==> src/rtl/sram_arbiter_pkg.sv <==
// Shared bus defines and arbiter types used by the SRAM arbiter and its slot sub-module.
`ifndef SRAM_ARBITER_BUS_DEFINES
`define SRAM_ARBITER_BUS_DEFINES
`define BUS_WIDTH      32
`define BUS_ACC_WIDTH  2
`define BUS_ACC_1B     2'b00
`define BUS_ACC_2B     2'b01
`define BUS_ACC_4B     2'b10
`define SRAM_VA_WIDTH  19
`endif

package sram_arbiter_pkg;

    typedef enum logic [0:0] {
        ST_IDLE = 1'b0,
        ST_WAIT = 1'b1
    } arb_state_t;

    localparam logic M0 = 1'b0;
    localparam logic M1 = 1'b1;

    // Tie-break: round-robin hands the grant to the master that did not win last.
    function automatic logic arb_pick(input logic i_c0, input logic i_c1,
                                      input logic i_rr, input logic i_last);
        logic w_win;
        if (i_c0 && i_c1) begin
            w_win = i_rr ? ~i_last : M1;
        end else if (i_c1) begin
            w_win = M1;
        end else begin
            w_win = M0;
        end
        return w_win;
    endfunction

endpackage

==> src/rtl/sram_arbiter_slot.sv <==
// Single-entry pending-request capture register for one master.
module sram_arb_slot
    import sram_arbiter_pkg::*;
#(
    parameter int AW = `SRAM_VA_WIDTH
) (
    input  logic                      clk,
    input  logic                      rst,
    input  logic                      i_req,
    input  logic                      i_load,
    input  logic                      i_clr,
    input  logic [AW-1:0]             i_addr,
    input  logic                      i_w_rb,
    input  logic [`BUS_ACC_WIDTH-1:0] i_acc,
    input  logic [`BUS_WIDTH-1:0]     i_wdata,
    output logic                      o_full,
    output logic                      o_drop,
    output logic [AW-1:0]             o_addr,
    output logic                      o_w_rb,
    output logic [`BUS_ACC_WIDTH-1:0] o_acc,
    output logic [`BUS_WIDTH-1:0]     o_wdata
);

    logic                      r_full;
    logic [AW-1:0]             r_addr;
    logic                      r_w_rb;
    logic [`BUS_ACC_WIDTH-1:0] r_acc;
    logic [`BUS_WIDTH-1:0]     r_wdata;

    // Clear wins over load; fields are only written when a request is parked.
    always_ff @(posedge clk or posedge rst) begin
        if (rst) begin
            r_full  <= 1'b0;
            r_addr  <= '0;
            r_w_rb  <= 1'b0;
            r_acc   <= '0;
            r_wdata <= '0;
        end else if (i_clr) begin
            r_full  <= 1'b0;
        end else if (i_load) begin
            r_full  <= 1'b1;
            r_addr  <= i_addr;
            r_w_rb  <= i_w_rb;
            r_acc   <= i_acc;
            r_wdata <= i_wdata;
        end else begin
            r_full  <= r_full;
        end
    end

    assign o_full  = r_full;
    assign o_drop  = i_req & r_full;
    assign o_addr  = r_addr;
    assign o_w_rb  = r_w_rb;
    assign o_acc   = r_acc;
    assign o_wdata = r_wdata;

endmodule

==> src/rtl/sram_arbiter.sv <==
// Two-master arbiter in front of a single-outstanding SRAM controller user interface.
module sram_arbiter
    import sram_arbiter_pkg::*;
#(
    parameter int AW = `SRAM_VA_WIDTH,
    parameter int RR = 1
) (
    input  logic                      clk,
    input  logic                      rst,
    input  logic [AW-1:0]             m0_addr,
    input  logic [AW-1:0]             m1_addr,
    input  logic                      m0_w_rb,
    input  logic                      m1_w_rb,
    input  logic [`BUS_ACC_WIDTH-1:0] m0_acc,
    input  logic [`BUS_ACC_WIDTH-1:0] m1_acc,
    input  logic [`BUS_WIDTH-1:0]     m0_wdata,
    input  logic [`BUS_WIDTH-1:0]     m1_wdata,
    input  logic                      m0_req,
    input  logic                      m1_req,
    output logic                      m0_resp,
    output logic                      m1_resp,
    output logic                      m0_fault,
    output logic                      m1_fault,
    output logic [`BUS_WIDTH-1:0]     m_rdata,
    output logic [AW-1:0]             s_addr,
    output logic                      s_w_rb,
    output logic [`BUS_ACC_WIDTH-1:0] s_acc,
    output logic [`BUS_WIDTH-1:0]     s_wdata,
    output logic                      s_req,
    input  logic [`BUS_WIDTH-1:0]     s_rdata,
    input  logic                      s_resp,
    input  logic                      s_fault
);

    arb_state_t r_state, w_state_nxt;
    logic       r_owner, w_owner_nxt;
    logic       r_last, w_last_nxt;
    logic       r_boot;

    logic [1:0] w_req, w_drop, w_busy, w_viol, w_live, w_cand, w_full, w_load, w_clr;
    logic       w_in_wait, w_issue, w_win;

    logic [AW-1:0]             w_in_addr   [2];
    logic                      w_in_w_rb   [2];
    logic [`BUS_ACC_WIDTH-1:0] w_in_acc    [2];
    logic [`BUS_WIDTH-1:0]     w_in_wdata  [2];
    logic [AW-1:0]             w_slot_addr [2];
    logic                      w_slot_w_rb [2];
    logic [`BUS_ACC_WIDTH-1:0] w_slot_acc  [2];
    logic [`BUS_WIDTH-1:0]     w_slot_wdata[2];

    assign w_req         = {m1_req, m0_req};
    assign w_in_addr[0]  = m0_addr;
    assign w_in_addr[1]  = m1_addr;
    assign w_in_w_rb[0]  = m0_w_rb;
    assign w_in_w_rb[1]  = m1_w_rb;
    assign w_in_acc[0]   = m0_acc;
    assign w_in_acc[1]   = m1_acc;
    assign w_in_wdata[0] = m0_wdata;
    assign w_in_wdata[1] = m1_wdata;

    for (genvar g = 0; g < 2; g++) begin : g_slot
        sram_arb_slot #(.AW(AW)) u_slot (
            .clk     (clk),
            .rst     (rst),
            .i_req   (w_req[g]),
            .i_load  (w_load[g]),
            .i_clr   (w_clr[g]),
            .i_addr  (w_in_addr[g]),
            .i_w_rb  (w_in_w_rb[g]),
            .i_acc   (w_in_acc[g]),
            .i_wdata (w_in_wdata[g]),
            .o_full  (w_full[g]),
            .o_drop  (w_drop[g]),
            .o_addr  (w_slot_addr[g]),
            .o_w_rb  (w_slot_w_rb[g]),
            .o_acc   (w_slot_acc[g]),
            .o_wdata (w_slot_wdata[g])
        );
    end

    // A master completing this cycle may already request its next access.
    always_comb begin
        w_in_wait       = (r_state == ST_WAIT);
        w_busy          = 2'b00;
        w_busy[r_owner] = w_in_wait && !s_resp;
        w_viol          = w_drop | (w_req & w_busy);
        w_live          = w_req & ~w_viol;
        w_cand          = w_full | w_live;
        w_issue         = !rst && !r_boot && (!w_in_wait || s_resp) && (w_cand != 2'b00);
        w_win           = arb_pick(w_cand[0], w_cand[1], (RR != 0), r_last);
        w_load          = w_live;
        w_clr           = 2'b00;
        if (w_issue) begin
            w_load[w_win] = 1'b0;
            w_clr[w_win]  = 1'b1;
        end else begin
            w_clr = 2'b00;
        end
    end

    // Winner's parked request takes precedence over whatever is on its live inputs.
    always_comb begin
        s_req   = w_issue;
        s_addr  = '0;
        s_w_rb  = 1'b0;
        s_acc   = '0;
        s_wdata = '0;
        if (w_issue) begin
            if (w_full[w_win]) begin
                s_addr  = w_slot_addr[w_win];
                s_w_rb  = w_slot_w_rb[w_win];
                s_acc   = w_slot_acc[w_win];
                s_wdata = w_slot_wdata[w_win];
            end else begin
                s_addr  = w_in_addr[w_win];
                s_w_rb  = w_in_w_rb[w_win];
                s_acc   = w_in_acc[w_win];
                s_wdata = w_in_wdata[w_win];
            end
        end else begin
            s_req = 1'b0;
        end
    end

    assign m0_fault = !rst && (w_viol[0] || (w_issue && s_fault && (w_win == M0)));
    assign m1_fault = !rst && (w_viol[1] || (w_issue && s_fault && (w_win == M1)));
    assign m0_resp  = !rst && w_in_wait && s_resp && (r_owner == M0);
    assign m1_resp  = !rst && w_in_wait && s_resp && (r_owner == M1);
    assign m_rdata  = rst ? '0 : s_rdata;

    // A rejected issue keeps the FSM where it was unless the outstanding access also completed.
    always_comb begin
        w_state_nxt = r_state;
        w_owner_nxt = r_owner;
        w_last_nxt  = r_last;
        if (w_issue) begin
            w_last_nxt = w_win;
            if (!s_fault) begin
                w_state_nxt = ST_WAIT;
                w_owner_nxt = w_win;
            end else if (w_in_wait && s_resp) begin
                w_state_nxt = ST_IDLE;
            end else begin
                w_state_nxt = r_state;
            end
        end else if (w_in_wait && s_resp) begin
            w_state_nxt = ST_IDLE;
        end else begin
            w_state_nxt = r_state;
        end
    end

    // State, owner, last grant and the post-reset issue blocker.
    always_ff @(posedge clk or posedge rst) begin
        if (rst) begin
            r_state <= ST_IDLE;
            r_owner <= M0;
            r_last  <= M1;
            r_boot  <= 1'b1;
        end else begin
            r_state <= w_state_nxt;
            r_owner <= w_owner_nxt;
            r_last  <= w_last_nxt;
            r_boot  <= 1'b0;
        end
    end

endmodule

==> config.mk <==
export PLATFORM = asap7
export DESIGN_NAME = sram_arbiter
export DESIGN_NICKNAME = d
export VERILOG_FILES = /design/src/rtl/sram_arbiter_pkg.sv /design/src/rtl/sram_arbiter_slot.sv /design/src/rtl/sram_arbiter.sv
export SDC_FILE = /design/constraint.sdc
export NUM_CORES = 1
export LEC_CHECK = 0
export BUFFER_PORTS_ARGS = -buffer_cell BUFx4_ASAP7_75t_R
export CAP_MARGIN = 20
export CELL_PAD_IN_SITES_DETAIL_PLACEMENT = 1
export CELL_PAD_IN_SITES_GLOBAL_PLACEMENT = 1
export CORE_AREA = 1 1 22.9 23.1
export CORNER = BC
export CTS_CLUSTER_DIAMETER = 8
export DETAILED_ROUTE_END_ITERATION = 7
export DIE_AREA = 0 0 23.9 24.1
export PLACE_DENSITY = 0.53
export REMOVE_ABC_BUFFERS = 1
export SLEW_MARGIN = 20
export SYNTH_ARGS = -nofsm -noshare
export SYNTH_HDL_FRONTEND = slang
export SYNTH_HIERARCHICAL = 1
export SYNTH_MINIMUM_KEEP_SIZE = 0
export SYNTH_SLANG_ARGS = --single-unit
==> constraint.sdc <==
# times in ps, capacitances in fF
create_clock -name clk -period 250 [get_ports clk]
set_clock_uncertainty 5 [all_clocks]
set_input_delay 12.5 -clock clk [delete_from_list [all_inputs] [get_ports clk]]
set_output_delay 12.5 -clock clk [all_outputs]
set_load 5 [all_outputs]
* After elaboration in Yosys (flattened, before gate mapping)
Index checks and enable logic that the tools add are counted.
** Storage, ports and cells
- Register bits :: 114
- Output and inout port bits :: 91
- Word-level logic and storage cells :: 117
** Cells by class
- Magnitude comparators :: 5
- Mux-type cells :: 51
- Bitwise gates (word level) :: 17
- Reductions and logical operators :: 30
** Operator list (number)
- 32-bit two-way mux :: 9
- 19-bit two-way mux :: 8
- 1-bit two-way mux :: 22
- 2-bit two-way mux :: 10
- 1-bit logical AND :: 17
- 2-bit AND :: 4
- 1-bit inverter :: 6
- 2-bit AND reduction :: 3
- 2-bit nonzero test :: 3
- 1-bit logical NOT :: 4
- 1-bit by 2-bit less-than comparator with 1-bit output, second input constant :: 2
- 2-bit inverter :: 2
- 2-bit OR :: 2
- 1-bit logical OR :: 3
- 1-bit AND :: 2
- 1-bit demux with 1-bit select :: 2
- 1-bit greater-or-equal comparator, second input constant :: 2
- 2-bit greater-or-equal comparator, second input constant :: 1
- 1-bit inverter with 2-bit output :: 1

* Longest topological paths before layout
Gate-level depths: netlist of run 1.
- Depth in word-level cells :: 21
- Gate-level depth with buffers :: 14

* Modules after synthesis
The synthesis of run 1 kept the hierarchy.
** By module, submodules not included
- sram_arb_slot :: times used 2, cells an instance 241, area each 36.275 µm², seq. area each 20.849 µm²
- sram_arbiter :: times used 1, cells an instance 409, area each 45.431 µm², seq. area each 1.516 µm²

* Least setup slack after synthesis of run 1
Ideal clock, no wire load.
- Path type :: reg-to-reg
- Start :: register r_state
- End :: register g_slot[0].u_slot.r_acc[0]
- Library setup time :: 14.7 ps
- Arrival time :: 264.3 ps
- Required time :: 230.3 ps
- Setup slack :: -34.0 ps
- Cell stages (with the launch flop) :: 12
- Path buffers :: 3
- Clock period less this slack :: 284.0 ps
- Path through :: DFFASRHQNx1 > OR2x2 > OR3x1 > AO32x2 > BUFx6f > BUFx6f > AND2x2 > NOR2x1 > INVx3 > NOR2x2 > BUFx2 > OA21x2
** Between the ends
- Elaborated cells on any way between the ends :: 26
- Those cells by class :: order compare: 2; mux: 6; bitwise: 9; reduce/logical: 9
** RTL lines
- start, declared :: RTL line sram_arbiter.sv:35 : arb_state_t r_state, w_state_nxt;
- start signal, assigned :: RTL line sram_arbiter.sv:162 : r_state <= w_state_nxt;
- 1-bit logical AND :: RTL line sram_arbiter.sv:86 : w_busy[r_owner] = w_in_wait && !s_resp;
- 2-bit AND (no line)
- 2-bit AND :: RTL line sram_arbiter.sv:87 : w_viol = w_drop | (w_req & w_busy);
- 2-bit OR :: RTL line sram_arbiter.sv:87
- 2-bit inverter :: RTL line sram_arbiter.sv:88 : w_live = w_req & ~w_viol;
- 2-bit AND :: RTL line sram_arbiter.sv:88
- 2-bit OR :: RTL line sram_arbiter.sv:89 : w_cand = w_full | w_live;
- 1-bit two-way mux or 1-bit logical AND (tied branches) :: RTL line sram_arbiter_pkg.sv:28, sram_arbiter_pkg.sv:26
- 1-bit two-way mux :: RTL line sram_arbiter_pkg.sv:26 : if (i_c0 && i_c1) begin
- 1-bit by 2-bit less-than comparator with 1-bit output (not written as such) or 1-bit greater-or-equal comparator (tied branches) :: RTL line sram_arbiter.sv:96 : w_clr[w_win] = 1'b1;
- 1-bit logical AND (not written as such) :: RTL line sram_arbiter.sv:96
- 1-bit two-way mux (not written as such) :: RTL line sram_arbiter.sv:96
- 1-bit demux with 1-bit select :: RTL line sram_arbiter.sv:96
- 2-bit two-way mux * :: RTL line sram_arbiter.sv:94 : if (w_issue) begin
- named net w_clr[0] :: RTL line sram_arbiter.sv:40 : logic [1:0] w_req, w_drop, w_busy, w_viol, w_live, w_cand, w_full, w_load, w_clr;
- 1-bit inverter (no line) *
- 2-bit AND reduction (no line) *
- end signal, assigned :: RTL line sram_arbiter_slot.sv:44 : r_acc <= i_acc;
- end, declared :: RTL line sram_arbiter_slot.sv:27 : logic [`BUS_ACC_WIDTH-1:0] r_acc;
The timed path passes the listed nets; every way through them passes the cells marked *.
A chain may end at the register's enable or synchronous reset.

* Final worst setup path of run 1
- Start :: register r_state
- End :: output s_wdata[5]
** Between the ends
- Longest elaborated chain between the ends :: 15
- Elaborated cells on any way between the ends :: 26
- Those cells by class :: mux: 12; bitwise: 7; reduce/logical: 7
** Ends and longest elaborated chain
- 1-bit logical AND :: RTL line sram_arbiter.sv:86
- 2-bit AND (no line)
- 2-bit AND :: RTL line sram_arbiter.sv:87
- 2-bit OR :: RTL line sram_arbiter.sv:87
- 2-bit inverter :: RTL line sram_arbiter.sv:88
- 2-bit AND :: RTL line sram_arbiter.sv:88
- 2-bit OR :: RTL line sram_arbiter.sv:89
- 1-bit two-way mux or 1-bit logical AND (tied branches) :: RTL line sram_arbiter_pkg.sv:28, sram_arbiter_pkg.sv:26
- 1-bit two-way mux :: RTL line sram_arbiter_pkg.sv:26
- 1-bit inverter with 2-bit output (not written as such) :: RTL line sram_arbiter.sv:114, sram_arbiter.sv:119
- 32-bit two-way mux (on tied branches) (3 in a row) :: RTL line sram_arbiter.sv:119, sram_arbiter.sv:114
- 32-bit two-way mux :: RTL line sram_arbiter.sv:110 : if (w_full[w_win]) begin
- 32-bit two-way mux * :: RTL line sram_arbiter.sv:109 : if (w_issue) begin
- end, declared :: RTL line sram_arbiter.sv:28 : output logic [`BUS_WIDTH-1:0] s_wdata,
Every way passes the cells marked *; elsewhere a longest branch is shown, timed or not. The select of a mux whose other input is x is not followed.

==> results.md, run 1 <==
- Row count: 81
- Max-cap viol count: 0
- Design Area, Final: 186 um2
- Num CTS Buffers: 17
- Largest net degree at the start of global routing: 36
- Worst Hold Class: in -> reg
- Worst EP required: 233 ps
- Bufs on Longest Clock Path: 2
- Via-per-instance ratio: 6.52
- Final ANT Viol Nets: 0
- Initial Util: 24.7%
- Hpwl dp: 2770 um
- H-tree levels: 4
- Leak Pwr: 117 nW
- Cells along the critical path: BUFx3 > OR2x2 > OR3x1 > AO32x2 > BUFx6f > BUFx12f > AO22x1 > AO22x2 > BUFx4
- Area after DPL: 150 um2
- Net Sw Power: 2.10 mW
- Post-Route WL: 4310 um
- CTS sink count: 114
- Per-cell routed wire length: 2.55 um
- Sequential area share after synthesis: 36.6%
- Final slew viol count: 0
- CTS tree: done
- Hold Fails Final Rpt: 0
- Die Wd: 23.9 um
- Vias in the first global route: 10.8k
- Final Core Density: 38.8%
- Most frequent cells in the layout: BUFx2 (219), BUFx4 (195), AND2x2 (144), INVx1 (123)
- Design Power: 6.15 mW
- Period utilization: 129%
- Post-synthesis cell count: 891
- Max-slew headroom: 67.9%
- Global-route wire length before repair: 6280 um
- Slowest cell delay on critical path: 45 ps
- Place WS: -23.1 ps
- Worst setup margin: -73.4 ps
- Placed Cells: 1379
- Hold slack: 3.44 ps
- VDD IR max: 10600 uV
- CP Buf/Inv Count: 4
- Share of power burned in registers: 22.0%
- Clk pin slew, worst setup/hold paths: 10 ps
- Commonest non-fill, non-tap cell in the layout: BUFx2
- Synthesis-stage register bit count: 114
- Iter 0 DRT Violations: 107
- Switch share: 34.1%
- GRT overflow: 0
- Max Clock Freq: 3090 MHz
- Combinational power share: 60.1%
- Nets: 1662
- Final setup vio count: 166
- CP max FO: 23
- Crit path DAT: 306 ps
- Share of layout cells above drive strength 1: 63.6%
- Synth warnings: 34
- PwrDens: 33100 nW/um2
- Internal power: 4.05 mW
- Kind of critical path: reg -> out
- Via count: 11.0k
- GPL Wtd Cong: 0.551
- Remaining DRCs: 0
- Synth Area per Inst: 0.132 um2
- Layout area overhead: 57.4%
- Slowest CP cell: DFFASRHQNx1
- Diode count: 0
- Failing checks: negative setup slack
- Setup_tns: -8242 ps
- Clock power frac: 18.0%
- Drt pass-1 iters: 3
- CP top delay family: buffers and inverters
- Io pins: 237
- Clock latency at the later pin of the worst-skew pair: 59 ps
- Core area: 478 um2
- Total GRT Usage: 8.81%
- Startpoint types: flip-flop
- Die area: 576 um2
- Die Y: 24.1 um
- Worst Tran Pin Value: 103 ps
- Setup crit end kind: output pin
- Final min period: 323 ps
- Run status: finished, violations left
- Layout Cells excl Fill: 1691
- Root buffer cell: BUFx8
- Number of port buffers: 236
- Synth cell types: 34
- Mapped Area: 118 um2
- RSZ-0062 raised after global routing: true
synthesized netlist by cell type:
cell / number / area (um2)
OR3x2: 2 / 0.204
OR3x4: 10 / 1.31
OA211x2: 1 / 0.117
TIELOx1: 1 / 0.0437
INVx1: 126 / 5.51
AO21x1: 7 / 0.612
AO31x2: 2 / 0.467
AO22x1: 108 / 14.2
INVx4: 1 / 0.0875
AO32x2: 1 / 0.131
OR4x1: 1 / 0.102
BUFx3: 13 / 1.14
AND2x2: 146 / 12.8
AO22x2: 54 / 7.87
AO32x1: 2 / 0.233
AND5x1: 1 / 0.117
OR3x1: 101 / 8.84
OR2x2: 1 / 0.0875
NOR2x1: 5 / 0.437
BUFx2: 45 / 3.28
AND4x2: 1 / 0.117
OA21x2: 108 / 11.0
TIEHIx1: 3 / 0.131
INVx3: 2 / 0.146
NOR3x2: 1 / 0.292
NOR2x2: 3 / 0.437
AOI221x1: 1 / 0.204
AO211x2: 1 / 0.233
BUFx6f: 21 / 3.06
OA31x2: 1 / 0.219
BUFx12f: 4 / 1.05
DFFASRHQNx1: 114 / 43.2
NAND2x1: 1 / 0.0875
AOI21x1: 2 / 0.233
tightest hold or removal path, delay by kind of cell:
kind | cells | cell delay (ps)
buf+inv | 2 | 26
compound gates | 1 | 12
simple gates | 1 | 15
timing repair:
item	in CTS	in global routing
pin swaps	68	21
endpoints found under the setup margin	166	168
cloned	22	5
setup buffers	31	13
hold buffers	215	0
resized for setup	168	38
hold endpoints to repair	156	0
logic make-up (layout without fill, tap and decap cells):
family / after synthesis / count (layout) / share of synthesized area [%]
buffers and inverters: 212 / 739 / 12.1
other: 4 / 115 / 0.148
DFF: 114 / 114 / 36.6
AOI/OAI and AO/OA: 288 / 288 / 30.1
and+or+nand+nor: 273 / 273 / 21.0
power by group through the flow:
stage	logic, mW	registers [mW]	clock network [mW]
CTS	3.65	1.35	1.12
floorplan	2.29	1.37	0
global placement	3.05	1.37	0
global route	3.86	1.37	1.14
detailed placement	3.06	1.37	0
finish	3.70	1.35	1.10
registers in the layout (all words and copies together), names as in the netlist:
name	flops
r_last	1
g_slot.u_slot/o_wdata	64
g_slot.u_slot/o_w_rb	2
r_state	1
g_slot.u_slot/o_acc	4
g_slot.u_slot/o_full	2
r_boot	1
r_owner	1
g_slot.u_slot/o_addr	38
per-layer routing:
layer	global-route usage, %	wire length [um]
M2	20.7	1840
M3	17.3	2020
M4	3.15	329
M5	1.91	117
M6	0	0
M7	0	0
path summary, 6_finish.rpt:
check / startpoint / endpoint / slack [ps] / depth (start not counted)
hold reg to reg: g_slot[1].u_slot/o_acc[1]$_DFFE_PP0P_ / g_slot[1].u_slot/o_acc[1]$_DFFE_PP0P_ / 44 / 2
hold / removal: m1_addr[9] / g_slot[1].u_slot/o_addr[9]$_DFFE_PP0P_ / 3 / 4
setup / recovery: r_state$_DFF_PP0_ / s_wdata[5] / -73 / 9
max in group asynchronous: rst / g_slot[0].u_slot/o_wdata[2]$_DFFE_PP0P_ / 147 / 6
min in group asynchronous: rst / g_slot[1].u_slot/o_wdata[28]$_DFFE_PP0P_ / 9 / 5
setup reg to reg: r_state$_DFF_PP0_ / g_slot[1].u_slot/o_addr[10]$_DFFE_PP0P_ / -52 / 14
area by class of cell:
| class | instances | area (um2) |
|---|---|---|
| Tap cell | 162 | 4.72 |
| Sequential cell | 114 | 43.2 |
| Inverter | 129 | 5.80 |
| Multi-Input combinational cell | 561 | 61.1 |
| Clock buffer | 25 | 6.47 |
| Tie cell | 115 | 5.03 |
| Timing Repair Buffer | 578 | 58.8 |
| Fill cell | 2966 | 293 |
| Clock inverter | 7 | 0.554 |
No activity file was read; power rests on OpenSTA's default activity.
==> run 2: changes to the inputs <==
--- a/config.mk
+++ b/config.mk
@@ -7,14 +7,12 @@
 export LEC_CHECK = 0
 export BUFFER_PORTS_ARGS = -buffer_cell BUFx4_ASAP7_75t_R
 export CAP_MARGIN = 20
-export CELL_PAD_IN_SITES_DETAIL_PLACEMENT = 1
-export CELL_PAD_IN_SITES_GLOBAL_PLACEMENT = 1
 export CORE_AREA = 1 1 22.9 23.1
 export CORNER = BC
 export CTS_CLUSTER_DIAMETER = 8
 export DETAILED_ROUTE_END_ITERATION = 7
 export DIE_AREA = 0 0 23.9 24.1
-export PLACE_DENSITY = 0.53
+export PLACE_DENSITY = 0.43
 export REMOVE_ABC_BUFFERS = 1
 export SLEW_MARGIN = 20
 export SYNTH_ARGS = -nofsm -noshare
==> run 2 against run 1 <==
  * Count of clock-buffer cells in the layout grew 2
  * Flip-flop and latch count is the same
  * First-iteration DRC count grew 33%
  * Critical path depth is the same
  * The flow still finishes with violations (negative setup slack)
  * Sequential power is essentially flat
  * Largest power group unchanged
  * Design area grew 4.1%
  * Via count grew 1.9%
  * Fmax grew 0.60%
  * Sequential share of layout area shrank 0.91 points
  * Global-route usage shrank 0.096 points
==> results.md, run 2 (synthesis gave the netlist of run 1 again) <==
- Num CTS Buffers: 17
- Startpoint types: flip-flop
- Share of power burned in registers: 21.0%
- Row count: 81
- Layout area overhead: 63.8%
- Per-cell routed wire length: 2.54 um
- CTS tree: done
- Final setup vio count: 167
- Run status: finished, violations left
- Io pins: 237
- CTS sink count: 114
- Via count: 11.2k
- Diode count: 0
- Clock power frac: 17.1%
- Crit path DAT: 304 ps
- Clock latency at the later pin of the worst-skew pair: 60 ps
- Remaining DRCs: 0
- Max Clock Freq: 3110 MHz
- Drt pass-1 iters: 4
- Max-slew headroom: 65.5%
- Layout Cells excl Fill: 1719
- Largest register FFs: 64
- M4 routed WL: 368 um
- Internal power: 4.29 mW
- DRT M2 WL: 1890 um
- GPL Wtd Cong: 0.550
- PwrDens: 33300 nW/um2
- Worst EP required: 233 ps
- Period utilization: 129%
- Leak Pwr: 127 nW
- Area after DPL: 152 um2
- Hold Fails Final Rpt: 0
- Nets: 1692
- VDD IR max: 9820 uV
- Setup_tns: -7870 ps
- Die Y: 24.1 um
- Die Wd: 23.9 um
- Max-cap viol count: 0
- Placed Cells: 1397
- GRT overflow: 0
- Combinational power share: 61.9%
- Hold slack: 4.76 ps
- Die area: 576 um2
- CP max FO: 8
- Worst setup margin: -71.5 ps
- Bufs on Longest Clock Path: 2
- Hpwl dp: 2720 um
- Core area: 478 um2
- Final ANT Viol Nets: 0
- Root buffer cell: BUFx8
- Setup crit end kind: output pin
- Net Sw Power: 2.15 mW
- M3 WL: 1980 um
- Failing checks: negative setup slack
- Final slew viol count: 0
- Largest net degree at the start of global routing: 38
- Worst Hold Class: in -> reg
- Global-route wire length before repair: 6170 um
- Number of port buffers: 236
- Design Area, Final: 193 um2
- Commonest non-fill, non-tap cell in the layout: BUFx2
- RSZ-0062 raised after global routing: true
- H-tree levels: 4
- Most frequent cells in the layout: BUFx2 (225), BUFx4 (189), AND2x2 (143), INVx1 (122)
- Clk pin slew, worst setup/hold paths: 9 ps
- Initial Util: 24.7%
- Worst Tran Pin Value: 111 ps
- Vias in the first global route: 10.6k
- Iter 0 DRT Violations: 142
- Final Core Density: 40.4%
- Share of layout cells above drive strength 1: 64.3%
- Final min period: 321 ps
- Switch share: 33.3%
- Total GRT Usage: 8.71%
- Post-Route WL: 4370 um
- Kind of critical path: reg -> out
- Via-per-instance ratio: 6.54
## run 2: cell count changes in the layout (fill, tap and decap cells not counted), moves of 2 or more
cell	before	now
BUFx12f	17	43
BUFx2	219	225
BUFx4	195	189
BUFx4f	16	7
BUFx6f	88	102
INVx3	6	4
## run 2: path summary, 6_finish.rpt
kind / startpoint / endpoint / slack (ps) / depth (start not counted)
setup / recovery: r_state$_DFF_PP0_ / s_wdata[21] / -71 / 9
hold / removal: m0_addr[1] / g_slot[0].u_slot/o_addr[1]$_DFFE_PP0P_ / 5 / 5
setup reg to reg: r_state$_DFF_PP0_ / g_slot[0].u_slot/o_addr[1]$_DFFE_PP0P_ / -47 / 12
hold reg to reg: g_slot[0].u_slot/o_addr[1]$_DFFE_PP0P_ / g_slot[0].u_slot/o_addr[1]$_DFFE_PP0P_ / 44 / 2
max in group asynchronous: rst / g_slot[0].u_slot/o_wdata[18]$_DFFE_PP0P_ / 145 / 7
min in group asynchronous: rst / g_slot[1].u_slot/o_wdata[7]$_DFFE_PP0P_ / 10 / 6
## run 2: layout make-up
cell class              instances  area [um2]
flip-flops and latches        114        43.2
repair buffers                607        66.3
inverters                     129        5.82
tie cells                     115        5.03
clock buffers                  27        6.72
clock inverters                 3       0.219
well taps                     162        4.72
multi-input cells             562        61.2
fillers                      2498         285
## run 2: power groups by stage
stage	clock network, mW	registers, mW	logic [mW]
2_1_floorplan	0	1.37	2.29
3_3_place_gp	0	1.37	3.16
3_5_place_dp	0	1.37	3.16
4_1_cts	1.11	1.35	3.70
5_1_grt	1.14	1.37	4.14
6_report	1.10	1.35	3.98
## run 2: worst max-delay path, stage by stage, from the launching register on
cell	delay, ps
DFFASRHQNx1	45
BUFx3	20
OR2x2	18
OR3x1	20
AO32x2	30
BUFx6f	19
BUFx3	21
AO22x1	20
AO22x2	20
BUFx4	22
## run 2: through the flow
stage	power [mW]	setup WS, ps
6_report	6.44	-71.5
2_1_floorplan	3.66	-226
3_3_place_gp	4.53	-13.1
3_5_place_dp	4.53	-14.2
4_1_cts	6.17	-63.8
5_1_grt	6.65	-81.7
## run 2: timing repair
item                                   CTS  global route
pin swaps                               39            70
gates cloned                            22            12
resized for setup                      154           154
setup endpoints to repair              165           169
endpoints found under the hold margin  155             0
hold buffers                           220             0
setup buffers                           28            21
## run 2: routing by layer
| layer | GRT usage [%] | vias to the layer above |
|---|---|---|
| M7 | 0 | - |
| M6 | 0 | 0 |
| M5 | 2.02 | 2 |
| M4 | 3.39 | 121 |
| M3 | 16.4 | 586 |
| M2 | 21.1 | 6284 |
| M1 | - | 4247 |
==> run 3: changes to the inputs <==
--- a/config.mk
+++ b/config.mk
@@ -12,6 +12,7 @@
 export CTS_CLUSTER_DIAMETER = 8
 export DETAILED_ROUTE_END_ITERATION = 7
 export DIE_AREA = 0 0 23.9 24.1
+export MAX_ROUTING_LAYER = M5
 export PLACE_DENSITY = 0.43
 export REMOVE_ABC_BUFFERS = 1
 export SLEW_MARGIN = 20
==> run 3 against run 2 <==
  * The flow still finishes with violations (negative setup slack)
  * Clock power rose by 6%
  * Global-route usage rose by 2.5 points
  * Critical path depth did not move
  * Core utilization fell by 0.31 points
  * Combinational power barely moved
  * Die area did not move
  * Critical endpoint is now s_addr[13]
  * Largest power group unchanged
==> results.md, run 3 (synthesis gave the netlist of run 1 again) <==
- Run status: finished, violations left
- Failing checks: negative setup slack
- Final ANT Viol Nets: 0
- Max Clock Freq: 3180 MHz
- CTS sink count: 114
- Hpwl dp: 2730 um
- Final setup vio count: 167
- Via count: 11.2k
- Drt pass-1 iters: 4
- Final Core Density: 40.1%
- Share of layout cells above drive strength 1: 64.9%
- Core area: 478 um2
- Iter 0 DRT Violations: 100
- Startpoint types: flip-flop
- Row count: 81
- Most frequent cells in the layout: BUFx2 (219), BUFx4 (183), AND2x2 (143), INVx1 (122)
- Max-cap viol count: 0
- Initial Util: 24.7%
- Total GRT Usage: 11.2%
- RSZ-0062 raised after global routing: true
- PwrDens: 33800 nW/um2
- Vias in the first global route: 10.6k
- Num CTS Buffers: 17
- Per-cell routed wire length: 2.51 um
- Worst Tran Pin Value: 110 ps
- VDD IR max: 10000 uV
- Worst setup margin: -64.5 ps
- Via-per-instance ratio: 6.51
- Placed Cells: 1398
- Max-slew headroom: 65.7%
- CP max FO: 7
- Clk pin slew, worst setup/hold paths: 12 ps
- Leak Pwr: 124 nW
- Crit path DAT: 297 ps
- Largest register FFs: 64
- Final min period: 315 ps
- Setup crit end kind: output pin
- GRT overflow: 0
- Design Power: 6.49 mW
- Kind of critical path: reg -> out
- Largest net degree at the start of global routing: 29
- Worst EP required: 233 ps
- Period utilization: 126%
- Io pins: 237
- Layout area overhead: 62.6%
- Final slew viol count: 0
- Remaining DRCs: 0
- Commonest non-fill, non-tap cell in the layout: BUFx2
- Clock latency at the later pin of the worst-skew pair: 61 ps
- Bufs on Longest Clock Path: 2
- Post-Route WL: 4300 um
- H-tree levels: 4
- CTS tree: done
- Layout Cells excl Fill: 1715
- GPL Wtd Cong: 0.596
- Worst Hold Class: in -> async
- Root buffer cell: BUFx8
- Nets: 1687
- Hold Fails Final Rpt: 0
- Diode count: 0
- Die Y: 24.1 um
- Number of port buffers: 236
- Die Wd: 23.9 um
- Global-route wire length before repair: 6120 um
- Die area: 576 um2
## run 3: cell types whose count changed in the layout (fill, tap and decap cells not counted), moves of 3 or more
cell and delta:
BUFx6f +10, AO22x1 -10, AO22x2 +10, BUFx2 -6, BUFx4 -6, BUFx12 +3
BUFx12f -14, BUFx3 +8
## run 3: worst paths after layout
path | depth (start not counted) | slack (ps) | end | startpoint
setup / recovery | 9 | -65 | s_addr[13] | r_state$_DFF_PP0_
hold / removal | 4 | 0.9 | g_slot[1].u_slot/o_wdata[12]$_DFFE_PP0P_ | rst
setup reg to reg | 13 | -35 | g_slot[1].u_slot/o_addr[12]$_DFFE_PP0P_ | r_state$_DFF_PP0_
hold reg to reg | 2 | 44 | g_slot[1].u_slot/o_acc[1]$_DFFE_PP0P_ | g_slot[1].u_slot/o_acc[1]$_DFFE_PP0P_
max in group asynchronous | 5 | 166 | g_slot[0].u_slot/o_wdata[11]$_DFFE_PP0P_ | rst
min in group clk | 5 | 4 | g_slot[1].u_slot/o_addr[14]$_DFFE_PP0P_ | m1_addr[14]
## run 3: layout make-up
class                      instances  area, um2
clock buffer                      26       7.03
multi-input combinational        563       61.7
inverter                         129       5.82
sequential                       114       43.2
tie                              115       5.03
clock inverter                     5      0.408
tap                              162       4.72
timing repair buffer             601       63.9
fill                            2521        287
## run 3: critical path, stage by stage, from the launching register on
cell         delay, ps
DFFASRHQNx1         42
BUFx3               21
OR2x2               19
OR3x1               19
AO32x2              31
BUFx6f              18
BUFx6f              21
AO22x1              19
AO22x2              21
BUFx6f              14
## run 3: timing repair
item / 4_1_cts / 5_1_grt
hold buffers: 217 / 0
hold endpoints to repair: 158 / 0
setup buffers: 29 / 9
cloned: 23 / 10
setup endpoints to repair: 166 / 168
pin swaps: 60 / 25
gates resized for setup: 199 / 89
## run 3: layer usage
layer | track usage (%) | wire, um
M2 | 21.2 | 1880
M3 | 16.5 | 2000
M4 | 2.63 | 320
M5 | 1.80 | 108
M6 | - | 0
M7 | - | 0
## run 3: metrics by stage
| stage | setup TNS [ps] | setup slack [ps] | hold slack [ps] | cell area (um2) |
|---|---|---|---|---|
| floorplan | -28566 | -226 | 11.2 | 114 |
| global placement | -1408 | -14.6 | 30.9 | 152 |
| detailed placement | -1554 | -14.9 | 31.0 | 152 |
| CTS | -6529 | -65.3 | 0.0502 | 187 |
| global route | -8233 | -73.8 | 1.64 | 192 |
| finish | -6597 | -64.5 | 0.939 | 192 |
## run 3: report_power, final
part / switching, mW / total [mW] / internal, mW
clock: 0.363 / 1.17 / 0.809
combinational: 1.69 / 3.96 / 2.27
sequential: 0.111 / 1.36 / 1.24
total: 2.16 / 6.49 / 4.33
